--- src/rtl/alu_exec_stage.sv ---
// Execute-stage ALU: single-cycle logic/arithmetic ops, 1-bit-per-cycle shifts, valid/ready on both sides.
// Optional overflow output is enabled by defining ALU_OVERFLOW_EN.
module alu_exec_stage #(
    parameter int WIDTH = 32
) (
    input  logic             clk,
    input  logic             reset,
    input  logic             in_valid,
    output logic             in_ready,
    input  logic [3:0]       operation,
    input  logic [WIDTH-1:0] a,
    input  logic [WIDTH-1:0] b,
    output logic             out_valid,
    input  logic             out_ready,
    output logic [WIDTH-1:0] result,
    output logic             zero,
    output logic             illegal
`ifdef ALU_OVERFLOW_EN
    ,
    output logic             overflow
`endif
);

    localparam int SW = $clog2(WIDTH);

    localparam logic [3:0] OP_AND = 4'b0000;
    localparam logic [3:0] OP_OR  = 4'b0001;
    localparam logic [3:0] OP_ADD = 4'b0010;
    localparam logic [3:0] OP_SUB = 4'b0110;
    localparam logic [3:0] OP_SLT = 4'b0111;
    localparam logic [3:0] OP_XOR = 4'b1100;
    localparam logic [3:0] OP_SLL = 4'b1000;
    localparam logic [3:0] OP_SRL = 4'b1001;
    localparam logic [3:0] OP_SRA = 4'b1010;

    typedef enum logic {IDLE, SHIFT} state_t;

    state_t           state;
    logic [WIDTH-1:0] shreg;
    logic [SW-1:0]    count;
    logic [1:0]       shift_kind;

    logic [WIDTH-1:0] sum, diff, alu_result, shift_next;
    logic             alu_illegal, slt, is_shift, accept;
    logic [SW-1:0]    shamt;
`ifdef ALU_OVERFLOW_EN
    logic             alu_ovf;
`endif

    assign in_ready = (state == IDLE) && (!out_valid || out_ready);
    assign accept   = in_valid && in_ready;
    assign shamt    = b[SW-1:0];
    assign sum      = a + b;
    assign diff     = a - b;
    assign slt      = $signed(a) < $signed(b);
    assign is_shift = (operation == OP_SLL) || (operation == OP_SRL) || (operation == OP_SRA);

    // A shift only reaches this path with shamt==0, where the result is just a.
    always_comb begin
        alu_result  = '0;
        alu_illegal = 1'b0;
        case (operation)
            OP_AND:                 alu_result = a & b;
            OP_OR:                  alu_result = a | b;
            OP_ADD:                 alu_result = sum;
            OP_SUB:                 alu_result = diff;
            OP_SLT:                 alu_result = {{(WIDTH-1){1'b0}}, slt};
            OP_XOR:                 alu_result = a ^ b;
            OP_SLL, OP_SRL, OP_SRA: alu_result = a;
            default:                alu_illegal = 1'b1;
        endcase
    end

`ifdef ALU_OVERFLOW_EN
    always_comb begin
        alu_ovf = 1'b0;
        if (operation == OP_ADD)
            alu_ovf = (a[WIDTH-1] == b[WIDTH-1]) && (sum[WIDTH-1] != a[WIDTH-1]);
        else if (operation == OP_SUB)
            alu_ovf = (a[WIDTH-1] != b[WIDTH-1]) && (diff[WIDTH-1] != a[WIDTH-1]);
    end
`endif

    always_comb begin
        case (shift_kind)
            2'b00:   shift_next = {shreg[WIDTH-2:0], 1'b0};
            2'b01:   shift_next = {1'b0, shreg[WIDTH-1:1]};
            default: shift_next = {shreg[WIDTH-1], shreg[WIDTH-1:1]};
        endcase
    end

    always_ff @(posedge clk or posedge reset) begin
        if (reset) begin
            state      <= IDLE;
            shreg      <= '0;
            count      <= '0;
            shift_kind <= 2'b00;
            out_valid  <= 1'b0;
            result     <= '0;
            zero       <= 1'b0;
            illegal    <= 1'b0;
`ifdef ALU_OVERFLOW_EN
            overflow   <= 1'b0;
`endif
        end else begin
            case (state)
                IDLE: begin
                    if (accept && is_shift && (shamt != '0)) begin
                        // Output register is empty or draining this edge, so it can go invalid.
                        shreg      <= a;
                        count      <= shamt;
                        shift_kind <= operation[1:0];
                        out_valid  <= 1'b0;
                        state      <= SHIFT;
                    end else if (accept) begin
                        result    <= alu_result;
                        zero      <= (alu_result == '0);
                        illegal   <= alu_illegal;
                        out_valid <= 1'b1;
`ifdef ALU_OVERFLOW_EN
                        overflow  <= alu_ovf;
`endif
                    end else if (out_valid && out_ready) begin
                        out_valid <= 1'b0;
                    end
                end
                SHIFT: begin
                    shreg <= shift_next;
                    count <= count - 1'b1;
                    if (count == SW'(1)) begin
                        result    <= shift_next;
                        zero      <= (shift_next == '0);
                        illegal   <= 1'b0;
                        out_valid <= 1'b1;
`ifdef ALU_OVERFLOW_EN
                        overflow  <= 1'b0;
`endif
                        state     <= IDLE;
                    end
                end
                default: state <= IDLE;
            endcase
        end
    end

endmodule

--- config.mk ---
export PLATFORM = ihp-sg13g2
export DESIGN_NAME = alu_exec_stage
export DESIGN_NICKNAME = d
export VERILOG_FILES = /design/src/rtl/alu_exec_stage.sv
export SDC_FILE = /design/constraint.sdc
export NUM_CORES = 1
export LEC_CHECK = 0
export ABC_AREA = 1
export BUFFER_PORTS_ARGS = -buffer_cell sg13g2_buf_2
export CAP_MARGIN = 20
export CORE_ASPECT_RATIO = 1.75
export CORE_MARGIN = 18
export CORE_UTILIZATION = 61
export DETAILED_ROUTE_END_ITERATION = 16
export GPL_TIMING_DRIVEN = 0
export PLACE_DENSITY = 0.8
export SYNTH_ARGS = -nofsm -noshare
export SYNTH_HDL_FRONTEND = slang
export SYNTH_SLANG_ARGS = --single-unit
export TNS_END_PERCENT = 5
--- constraint.sdc ---
create_clock -name clk -period 3.1 [get_ports clk]
set_input_delay 0.31 -clock clk [delete_from_list [all_inputs] [get_ports clk]]
set_output_delay 0.31 -clock clk [all_outputs]
set_load 0.05 [all_outputs]
==> metrics.log, run 1 <==
INFO  metric worst_skew_pair_latency = 0.30 ns
INFO  metric yosysMostFrequentCell = nand2_1
INFO  metric design.core.area = roughly 0.022 sq mm
INFO  metric pins_over_their_fanout_limit = 1
INFO  metric initial_utilization = 61.6%
INFO  metric metal3_usage = 20.1%
INFO  metric grt_antenna_before_repair = 0
INFO  metric number_of_hold_repair_buffers_added_at_the_cts_stage = 0
INFO  metric finalCritPeriodShare = roughly 95%
INFO  metric track_usage = about 15%
INFO  metric timing.setup.critical_path_class = input pin to flip-flop
INFO  metric netlist_top_cells_area = dfrbpq_1 27%, nand2_1 11%, nor2_1 11%
INFO  metric synth.largest_area_cell = dfrbpq_1
INFO  metric drive_gt1_share = between 10% and 20%
INFO  metric stdcell_count = approximately 1500
INFO  metric synthDistinctLibCells = 30
INFO  metric dp_slack = -0.462 ns
INFO  metric floorplan.die.width = about 150 um
INFO  metric post-place-cells = approximately 1400
INFO  metric worst_ir_drop_vdd = ~8.9 mV
INFO  metric maximum_number_of_pins_on_one_net_before_global_route_repair = 17
INFO  metric postSynthNetCount = between 1000 and 1500
INFO  metric finalSetupViolations = 0
INFO  metric share_seq_of_total_power = 36.5%
INFO  metric cts-root-buf = buf_8
INFO  metric global_route_wire_length_before_repair = 59300 um
INFO  metric vias_per_cell = about 6.6
INFO  metric antennaDiodeCount = 0
INFO  metric top_level_ports = 108
INFO  metric n_fill_cell = 1200
INFO  metric timing.final.hold_violations = 0
INFO  metric worst_slew_margin_rel = 84.5%
INFO  metric syn-mean-instance-area = approximately 11 sq um
INFO  metric tightest_slew = ~0.39 ns
INFO  metric gr-total-overflow = 0
INFO  metric cp_slowest_cell = xor2_1
INFO  metric postSynth.topFlopCell = dfrbpq_1
INFO  metric rows = between 50 and 60
INFO  metric rsz0062_at_grt = true
INFO  metric drc_markers = 0
INFO  metric global_route.peak_usage_layer = Metal2
INFO  metric netSwitchingFraction = ~40%
INFO  metric finalWeightedCongestion = roughly 0.55
INFO  metric worstPathBufferInverterCount = 2
INFO  metric crit_arrival = 3.13 ns
INFO  metric worst_setup_hold_path_clk_slew = around 0.030 ns
INFO  metric power_leakage = roughly 460 nW
INFO  metric switching_power_summed_over_all_nets = 0.00232 W
INFO  metric worstHoldPathType = input pin to flip-flop
INFO  metric power-per-cell-area = around 360 mW/mm^2
INFO  metric route.antenna.remaining_nets = 0
INFO  metric finalInstanceArea = approximately 0.016 sq mm
INFO  metric crit_path_end_kind = flip-flop
INFO  metric avgRoutedWirePerCell = roughly 27 um
INFO  metric run_status = finished, violations left
INFO  metric ys_top_cells_by_count = 205 x nand2_1, 197 x nor2_1, 161 x inv_1, 141 x a21oi_1, 134 x o21ai_1
INFO  metric floorplan.die_area = about 0.035 sq mm
INFO  metric drt-pass1-iter-count = 5
INFO  metric synthDominantCellAreaShare = between 20% and 30%
INFO  metric dpl_cell_area = roughly 0.015 sq mm
INFO  metric detailroute.via_count = 9606
INFO  metric drv_cap = 0
INFO  metric tritoncts = done
INFO  metric well_tap_count = 0
INFO  metric post_synth_inst_count = roughly 1300
INFO  metric max_stage_delay = between 0.15 and 0.2 ns
INFO  metric ys_seq_elements = 75
INFO  metric critPathMostFrequentCell = nand2_2
INFO  metric metal4_usage = roughly 4.0%
INFO  metric initialDrtViolationCount = between 1000 and 1500
INFO  metric combinationalPowerShare = between 40% and 50%
INFO  metric cts_buffers = 17
INFO  metric clock_power_share = 19.3%
INFO  metric cts-htree-levels = 4
INFO  metric die-height = ~230 um
INFO  metric slew_viol_final = 0
INFO  metric area_growth_syn_to_layout = 17.6%
INFO  metric netlist_area = between 0.01 and 0.015 sq mm
INFO  metric finalClockSkew = roughly 0.0063 ns
INFO  metric clock_sinks = 75
INFO  metric setup-tns-final = 0 ns
INFO  metric critical_path_required = about 3.3 ns
INFO  metric critPathLaunchType = input pin
INFO  metric timing.final.ws_setup = 0.140 ns
INFO  metric wl = ~40000 um
INFO  metric fmax = 338 MHz
INFO  metric r2r_slack = 0.57 ns
INFO  metric failing_checks = max-fanout violations
INFO  metric synth_sequential_area_ratio = 27.0%
INFO  metric grt_pass1_vias = slightly below 9000
INFO  metric path_delay_family = simple AND/OR/NAND/NOR gates
INFO  metric ys_warn_count = 1
INFO  metric grt_use_metal2 = 39.4%
INFO  metric place.port_buffers = 100
INFO  metric final_stage_net_count = ~1500
INFO  metric critPathMaxFanout = 7
INFO  metric hpwl = 31900 um
INFO  metric cts-root-to-sink-buffers = 2
INFO  metric power_report.internal_total = about 0.0035 W
INFO  metric min_period = approximately 3.0 ns
## final timing paths
| path | from | endpoint | cells after the start |
|---|---|---|---|
| max in group asynchronous | reset | shreg[11] | 5 |
| min in group asynchronous | reset | shreg[24] | 4 |
| max reg2reg | state | shreg[1] | 15 |
| max | b[1] | zero | 36 |
| min | b[1] | count[1] | 3 |
| min reg2reg | result[12] | result[12] | 2 |
## stage by stage
stage | total power [W] | util, % | hold slack (ns)
finish | 0.00582 | 72.4 | 0.231
global route | 0.00611 | 72.4 | 0.221
CTS | 0.00574 | 71.3 | 0.215
detailed placement | 0.00461 | 67.7 | 0.282
global placement | 0.00445 | 65.7 | 0.277
floorplan | 0.00374 | - | 0.268
## layer usage
metal / vias up / wire, um
Metal3: 649 / 14700
Metal1: 4612 / -
Metal4: 19 / 5990
Metal5: - / 58
Metal2: 4326 / 18600
## cell usage in the layout (no fill, tap or decap), drive strengths merged
cell type	n
a21oi	144
nor2b	16
and2	5
a22oi	41
buf	244
o21ai	134
nand3	55
xnor2	12
nand4	9
nor2	208
nand2b	30
nor4	5
dfrbpq	75
nor3	17
a221oi	10
a21o	9
xor2	1
mux2	1
nand3b	6
inv	170
nand2	273
## logic make-up (layout without fill, tap and decap cells)
family | count (synthesis) | in the layout | share of synthesized area (%)
buf+inv | 218 | 414 | 9.86
flops | 75 | 75 | 27.0
mux | 1 | 1 | 0.133
simple gates | 624 | 624 | 37.7
compound gates | 338 | 338 | 23.9
xor+xnor | 13 | 13 | 1.39
## cell type report
type | count | area, sq um | share of cell area (%)
Multi-Input combinational cell | 976 | 8710 | 54.4
Sequential cell | 75 | 3670 | 23.0
Timing Repair Buffer | 175 | 1500 | 9.36
Inverter | 165 | 916 | 5.73
Clock buffer | 17 | 749 | 4.69
Buffer | 52 | 423 | 2.64
Clock inverter | 5 | 27.2 | 0.170
## power by group through the flow
stage | registers, W | clock network (W) | logic (W)
final | 0.00213 | 0.00112 | 0.00257
after global routing | 0.00215 | 0.00116 | 0.00279
after CTS | 0.00212 | 0.00112 | 0.00250
after detailed placement | 0.00213 | 0 | 0.00248
after global placement | 0.00213 | 0 | 0.00232
after floorplan | 0.00240 | 0 | 0.00134
## registers in the layout, indices dropped and copies added (netlist names)
register    flops
shift_kind      2
illegal         1
zero            1
result         32
out_valid       1
count           5
shreg          32
state           1
## tightest hold or removal path, stage by stage
cell and delay [ns]:
buf_8 0.07, nand2_1 0.04, nand3_1 0.07
## timing repair
action,4_1_cts,5_1_grt
pin swaps,0,12
setup endpoints to repair,7,14
setup buffers,0,14
gates resized for setup,5,35
Power figures use the tool's default switching activity.
==> inputs of run 2 (changes only) <==
--- a/config.mk
+++ b/config.mk
@@ -5,12 +5,11 @@
 export SDC_FILE = /design/constraint.sdc
 export NUM_CORES = 1
 export LEC_CHECK = 0
-export ABC_AREA = 1
 export BUFFER_PORTS_ARGS = -buffer_cell sg13g2_buf_2
 export CAP_MARGIN = 20
 export CORE_ASPECT_RATIO = 1.75
 export CORE_MARGIN = 18
-export CORE_UTILIZATION = 61
+export CORE_UTILIZATION = 63
 export DETAILED_ROUTE_END_ITERATION = 16
 export GPL_TIMING_DRIVEN = 0
 export PLACE_DENSITY = 0.8
==> metrics.log, run 2 <==
INFO  metric worstHoldPathType = input pin to flip-flop
INFO  metric cp_slowest_cell = a221oi_1
INFO  metric track_usage = about 17%
INFO  metric postSynthNetCount = about 1600
INFO  metric drt-pass1-iter-count = 5
INFO  metric critPathLaunchType = input pin
INFO  metric layout_common_cells = 231 x buf_1, 208 x nand2_1, 200 x o21ai_1
INFO  metric tightest_slew = 0.427 ns
INFO  metric utilization = around 73%
INFO  metric synthDominantCellAreaShare = 21.0%
INFO  metric power-per-cell-area = roughly 290 mW/mm^2
INFO  metric initialDrtViolationCount = 1492
INFO  metric clock_sinks = 75
INFO  metric finalWeightedCongestion = just under 0.6
INFO  metric crit-reg2reg-launch = state
INFO  metric maximum_number_of_pins_on_one_net_before_global_route_repair = 17
INFO  metric ys_seq_elements = 75
INFO  metric area_growth_syn_to_layout = 14.2%
INFO  metric floorplan.die_area = slightly above 0.04 sq mm
INFO  metric slew_viol_final = 0
INFO  metric rsz0062_at_grt = true
INFO  metric ff2ff_path_depth = 13
INFO  metric hold_path.startpoint = a[10]
INFO  metric tritoncts = done
INFO  metric reg2reg_to = zero
INFO  metric global_route_wire_length_before_repair = 80900 um
INFO  metric finalCritPeriodShare = about 99%
INFO  metric ys_warn_count = 1
INFO  metric well_tap_count = 0
INFO  metric cts_buffers = 17
INFO  metric fmax = roughly 320 MHz
INFO  metric postSynth.topFlopCell = dfrbpq_1
INFO  metric synth_sequential_area_ratio = between 20% and 30%
INFO  metric floorplan.die.width = about 160 um
INFO  metric worst_setup_hold_path_clk_slew = roughly 0.030 ns
INFO  metric drc_markers = 0
INFO  metric cts-htree-levels = 4
INFO  metric timing.setup.critical_path_class = input pin to flip-flop
INFO  metric wl = approximately 55000 um
INFO  metric finalClockSkew = 0.00582 ns
INFO  metric rows = 58
INFO  metric drive_gt1_share = under 10%
INFO  metric max_stage_delay = between 0.2 and 0.3 ns
INFO  metric critical_path_required = roughly 3.3 ns
INFO  metric netlist_top_cells_area = dfrbpq_1 21%, o21ai_1 10%, nand2_1 8.6%
INFO  metric pins_over_their_fanout_limit = 1
INFO  metric post_synth_inst_count = about 1500
INFO  metric cp_cell_sequence = buf_2, buf_4, buf_1, nor2b_2, a221oi_1, nor3_1, o21ai_1, nor2_1, nor4_2, mux2_1, nor4_2, buf_2, nand4_1, or4_1, nor4_2, nand4_1, nor4_2, a21o_1
INFO  metric crit_path_end_kind = flip-flop
INFO  metric worst_slew_margin_rel = slightly above 80%
INFO  metric design.core.area = between 0.02 and 0.03 sq mm
INFO  metric die-height = 256 um
INFO  metric finalSetupViolations = 0
INFO  metric dpl_cell_area = between 0.015 and 0.02 sq mm
INFO  metric worst_ir_drop_vdd = ~12 mV
INFO  metric initial_utilization = a little under two thirds
INFO  metric min_delay_worst_endpoint = shreg[10]
INFO  metric crit_arrival = 3.26 ns
INFO  metric power_leakage = 569 nW
INFO  metric cts-root-buf = buf_8
INFO  metric hold_path_depth = 3
INFO  metric min_period = slightly above 3 ns
INFO  metric critPathMostFrequentCell = nor4_2
INFO  metric finalInstanceArea = 0.0200 sq mm
INFO  metric r2r_slack = between 0.8 and 0.9 ns
INFO  metric detailroute.via_count = ~13000
INFO  metric synthDistinctLibCells = 35
INFO  metric worst_skew_pair_latency = 0.29 ns
INFO  metric grt_pass1_vias = roughly 11000
INFO  metric final_stage_net_count = ~1800
INFO  metric syn-mean-instance-area = 11.6 sq um
INFO  metric layout_commonest_cell = buf_1
INFO  metric timing.final.hold_violations = 0
INFO  metric route.antenna.remaining_nets = 0
INFO  metric critPathMaxFanout = 8
INFO  metric drv_cap = 0
INFO  metric place.port_buffers = 65
INFO  metric grt_antenna_before_repair = 0
INFO  metric reg_top3 = result: 32 flops, shreg: 32 flops, count: 5 flops
INFO  metric hpwl = about 45000 um
INFO  metric n_fill_cell = approximately 1400
INFO  metric netlist_area = about 0.017 sq mm
INFO  metric antennaDiodeCount = 0
INFO  metric gr-total-overflow = 0
INFO  metric run_status = finished, violations left
INFO  metric post-place-cells = 1687
INFO  metric ys_top_cells_by_count = 208 x nand2_1, 200 x o21ai_1, 120 x nor2_1, 116 x buf_1, 97 x a21oi_1
INFO  metric top_level_ports = about 110
INFO  metric stdcell_count = 1736
INFO  metric failing_checks = max-fanout violations
INFO  metric cts-root-to-sink-buffers = 2
INFO  metric vias_per_cell = around 7.4
INFO  metric synth.largest_area_cell = dfrbpq_1
INFO  metric avgRoutedWirePerCell = about 31 um
INFO  metric yosysMostFrequentCell = nand2_1
[run 2: cell count changes in the layout (fill, tap and decap cells not counted), sizes merged, moves of 47 or more]
cell   before  now
nor2      208  121
o21ai     134  200
mux2        1   70
inv       170   74
buf       244  366
a21oi     144   97
nand2     273  208
[run 2: report_power, final]
| part | internal (W) | switching (W) |
|---|---|---|
| Combinational | 0.000956 | 0.00157 |
| Sequential | 0.00189 | 0.000210 |
| Clock | 0.000776 | 0.000327 |
| Total | 0.00362 | 0.00210 |
[run 2: worst max-delay path by stage]
stage	startpoint	end	slack [ns]	depth (start not counted)
after global routing	b[6]	zero	-0.06	18
after global placement	b[4]	zero	-0.55	16
final	b[6]	zero	0.02	18
after floorplan	a[0]	zero	0.48	17
after detailed placement	b[4]	zero	-0.73	17
after CTS	b[0]	zero	0.003	18
[run 2: what timing repair did]
| item | 4_1_cts | 5_1_grt |
|---|---|---|
| hold buffers | 0 | 0 |
| pin swaps | 15 | 13 |
| endpoints found under the setup margin | 1 | 5 |
| hold endpoints to repair | 0 | 0 |
| setup buffers | 19 | 9 |
| resized for setup | 10 | 16 |
[run 2: layout make-up]
cell class | instances | area [sq um] | area share (%)
timing repair buffer | 202 | 1630 | 8.17
buffer | 147 | 1280 | 6.41
inverter | 69 | 377 | 1.89
multi-input combinational | 1221 | 12200 | 61.2
sequential | 75 | 3670 | 18.4
clock inverter | 5 | 27.2 | 0.136
clock buffer | 17 | 749 | 3.75
[run 2: per-layer routing]
| metal | GRT usage, % | part of all wire (%) | routed length, um | vias to the layer above |
|---|---|---|---|---|
| Metal2 | 46.0 | 45 | 24300 | 5842 |
| Metal1 | - | - | - | 5839 |
| Metal5 | 0 | 0.14 | 79 | - |
| Metal4 | 6.08 | 19 | 10500 | 18 |
| Metal3 | 21.0 | 36 | 19800 | 1094 |
[run 2: through the flow]
stage	hold slack [ns]	worst slack, ns	total power (W)	setup TNS, ns
after floorplan	0.270	0.478	0.00375	0
after global placement	0.272	-0.553	0.00438	-0.828
after detailed placement	0.276	-0.733	0.00453	-2.69
after CTS	0.203	0.00306	0.00567	0
after global routing	0.207	-0.0572	0.00597	-0.0572
final	0.218	0.0186	0.00572	0
[run 2: critical path: cells and delay by family]
kind	cells	cell delay [ns]
AOI/OAI and AO/OA	3	0.60
muxes	1	0.24
and+or+nand+nor	10	1.62
buffers and inverters	4	0.48
[run 2: cell families after synthesis]
family          count (synthesis)  share of synthesized area (%)
mux                            71                           7.48
flops                          75                           21.0
buf+inv                       217                           9.50
simple gates                  685                           34.1
xor+xnor                       32                           2.66
compound gates                433                           25.2
==> inputs of run 3 (changes only) <==
--- a/config.mk
+++ b/config.mk
@@ -9,10 +9,9 @@
 export CAP_MARGIN = 20
 export CORE_ASPECT_RATIO = 1.75
 export CORE_MARGIN = 18
-export CORE_UTILIZATION = 63
+export CORE_UTILIZATION = 40
 export DETAILED_ROUTE_END_ITERATION = 16
 export GPL_TIMING_DRIVEN = 0
-export PLACE_DENSITY = 0.8
 export SYNTH_ARGS = -nofsm -noshare
 export SYNTH_HDL_FRONTEND = slang
 export SYNTH_SLANG_ARGS = --single-unit
==> metrics.log, run 3 (same netlist as run 2, synthesis figures left out) <==
INFO  metric area_growth_syn_to_layout = 14.7%
INFO  metric floorplan.die_area = between 0.06 and 0.07 sq mm
INFO  metric reg2reg_to = zero
INFO  metric worstHoldPathType = input pin to flip-flop
INFO  metric clock_power_share = 19.5%
INFO  metric dpl_cell_area = around 0.019 sq mm
INFO  metric failing_checks = max-fanout violations
INFO  metric combinationalPowerShare = a little over two fifths
INFO  metric min_period = between 3 and 4 ns
INFO  metric power_report.internal_total = roughly 0.0036 W
INFO  metric slew_viol_final = 0
INFO  metric drc_markers = 0
INFO  metric grt_antenna_before_repair = 0
INFO  metric avgRoutedWirePerCell = 33.1 um
INFO  metric wl_metal3 = 21600 um
INFO  metric layout_common_cells = 238 x buf_1, 208 x nand2_1, 200 x o21ai_1
INFO  metric pins_over_their_fanout_limit = 1
INFO  metric cts_buffers = 17
INFO  metric wl = ~58000 um
INFO  metric post-place-cells = around 1700
INFO  metric clock_sinks = 75
INFO  metric place.port_buffers = 65
INFO  metric rows = 72
INFO  metric drv_cap = 0
INFO  metric well_tap_count = 0
INFO  metric run_status = finished, violations left
INFO  metric top_level_ports = about 110
INFO  metric antennaDiodeCount = 0
INFO  metric fmax = roughly 330 MHz
INFO  metric critical_path_required = between 3 and 4 ns
INFO  metric timing.setup.critical_path_class = input pin to flip-flop
INFO  metric reg_top3 = result: 32 flops, shreg: 32 flops, count: 5 flops
INFO  metric metal2_length = 27700 um
INFO  metric n_fill_cell = ~2800
INFO  metric utilization = between 40 and 50%
INFO  metric worst_ir_drop_vdd = 7.17 mV
INFO  metric crit_arrival = 3.24 ns
INFO  metric hpwl = 48100 um
INFO  metric wl_metal4 = between 8000 and 9000 um
INFO  metric route.antenna.remaining_nets = 0
INFO  metric layout_commonest_cell = buf_1
INFO  metric crit_path_end_kind = flip-flop
INFO  metric worst_slew_margin_rel = between 80% and 90%
INFO  metric r2r_slack = a little over 0.8 ns
INFO  metric cts-root-to-sink-buffers = 2
INFO  metric tritoncts = done
INFO  metric floorplan.die.width = 194 um
INFO  metric cts-htree-levels = 4
INFO  metric number_of_hold_repair_buffers_added_at_the_cts_stage = 0
INFO  metric ff2ff_path_depth = 13
INFO  metric timing.final.hold_violations = 0
INFO  metric finalInstanceArea = approximately 0.02 sq mm
INFO  metric maximum_number_of_pins_on_one_net_before_global_route_repair = 17
INFO  metric initialDrtViolationCount = 1500
INFO  metric critPathLaunchType = input pin
INFO  metric detailroute.via_count = ~13000
INFO  metric die-height = around 310 um
INFO  metric switching_power_summed_over_all_nets = about 0.0021 W
INFO  metric timing.final.ws_setup = between 0.03 and 0.04 ns
INFO  metric worst_setup_hold_path_clk_slew = 0.03 ns
INFO  metric drive_gt1_share = a little under a tenth
INFO  metric power-per-cell-area = approximately 290 mW/mm^2
INFO  metric critPathMaxFanout = 6
INFO  metric grt_pass1_vias = around 12000
INFO  metric stdcell_count = between 1500 and 2000
INFO  metric finalClockSkew = ~0.008 ns
INFO  metric power_leakage = 1500 nW
INFO  metric vias_per_cell = slightly above 7
INFO  metric tightest_slew = approximately 0.42 ns
INFO  metric track_usage = around an eighth
INFO  metric dp_slack = -0.732 ns
INFO  metric crit_path_start = b[9]
INFO  metric finalCritPeriodShare = between 90% and 100%
INFO  metric initial_utilization = about 41%
INFO  metric share_seq_of_total_power = between 30 and 40%
INFO  metric worst_skew_pair_latency = 0.30 ns
INFO  metric power = ~0.0057 W
INFO  metric global_route_wire_length_before_repair = 85200 um
INFO  metric cts-root-buf = buf_8
INFO  metric worstSetupEndpoint = zero
INFO  metric netSwitchingFraction = about 37%
INFO  metric gr-total-overflow = 0
INFO  metric final_stage_net_count = approximately 1800
INFO  metric finalWeightedCongestion = between 0.5 and 0.6
INFO  metric drt-pass1-iter-count = 5
INFO  metric finalSetupViolations = 0
INFO  metric design.core.area = ~0.043 sq mm
INFO  metric crit-reg2reg-launch = state
INFO  metric rsz0062_at_grt = true
-- run 3: cell types whose count changed in the layout (fill, tap and decap cells not counted), sizes merged --
| cell | change |
|---|---|
| buf | +9 |
-- run 3: layout make-up --
type                            instances  area (sq um)  area share, %
Multi-Input combinational cell       1221         12300           61.1
Sequential cell                        75          3670           18.3
Timing Repair Buffer                  211          1690           8.45
Buffer                                147          1280           6.38
Clock buffer                           17           749           3.74
Inverter                               69           377           1.88
Clock inverter                          5          27.2          0.136
-- run 3: timing repair --
item / 4_1_cts / 5_1_grt
setup endpoints to repair: 3 / 7
gates cloned: 0 / 0
gates resized for setup: 10 / 19
pin swaps: 13 / 19
setup buffers: 19 / 18
-- run 3: power by group through the flow --
stage | clock (W) | sequential [W] | combinational [W]
floorplan | 0 | 0.00230 | 0.00144
global placement | 0 | 0.00210 | 0.00233
detailed placement | 0 | 0.00210 | 0.00245
CTS | 0.00112 | 0.00209 | 0.00248
global route | 0.00115 | 0.00213 | 0.00272
finish | 0.00111 | 0.00209 | 0.00251
-- run 3: metal layers --
metal | up-vias | share of wire [%] | GRT usage, %
Metal1 | 5847 | - | -
Metal2 | 5887 | 48 | 33.2
Metal3 | 934 | 37 | 16.0
Metal4 | 19 | 15 | 2.18
Metal5 | - | 0.14 | 0
-- run 3: per-stage QoR --
| stage | hold WS, ns | TNS (ns) |
|---|---|---|
| 6_report | 0.214 | 0 |
| 5_1_grt | 0.197 | -0.274 |
| 4_1_cts | 0.183 | 0 |
| 3_5_place_dp | 0.277 | -3.42 |
| 3_3_place_gp | 0.274 | -1.06 |
| 2_1_floorplan | 0.270 | 0 |
-- run 3: worst min path at each step --
stage | start | end | cells past startpoint
3_3_place_gp | result[22] | result[22] | 2
2_1_floorplan | count[4] | count[4] | 1
4_1_cts | a[10] | shreg[10] | 3
6_report | a[8] | shreg[8] | 3
3_5_place_dp | result[9] | result[9] | 2
5_1_grt | a[10] | shreg[10] | 3
-- run 3: worst max-delay path, cell delays in order --
cell	delay, ns
buf_2	0.08
xnor2_1	0.29
nand4_1	0.15
buf_2	0.12
or2_1	0.10
buf_2	0.11
nor2_1	0.14
a221oi_1	0.12
buf_1	0.15
a21o_1	0.15
o21ai_1	0.19
and4_1	0.21
nand4_1	0.24
or4_1	0.27
nor4_2	0.11
nand4_1	0.20
nor4_2	0.16
a21o_1	0.13
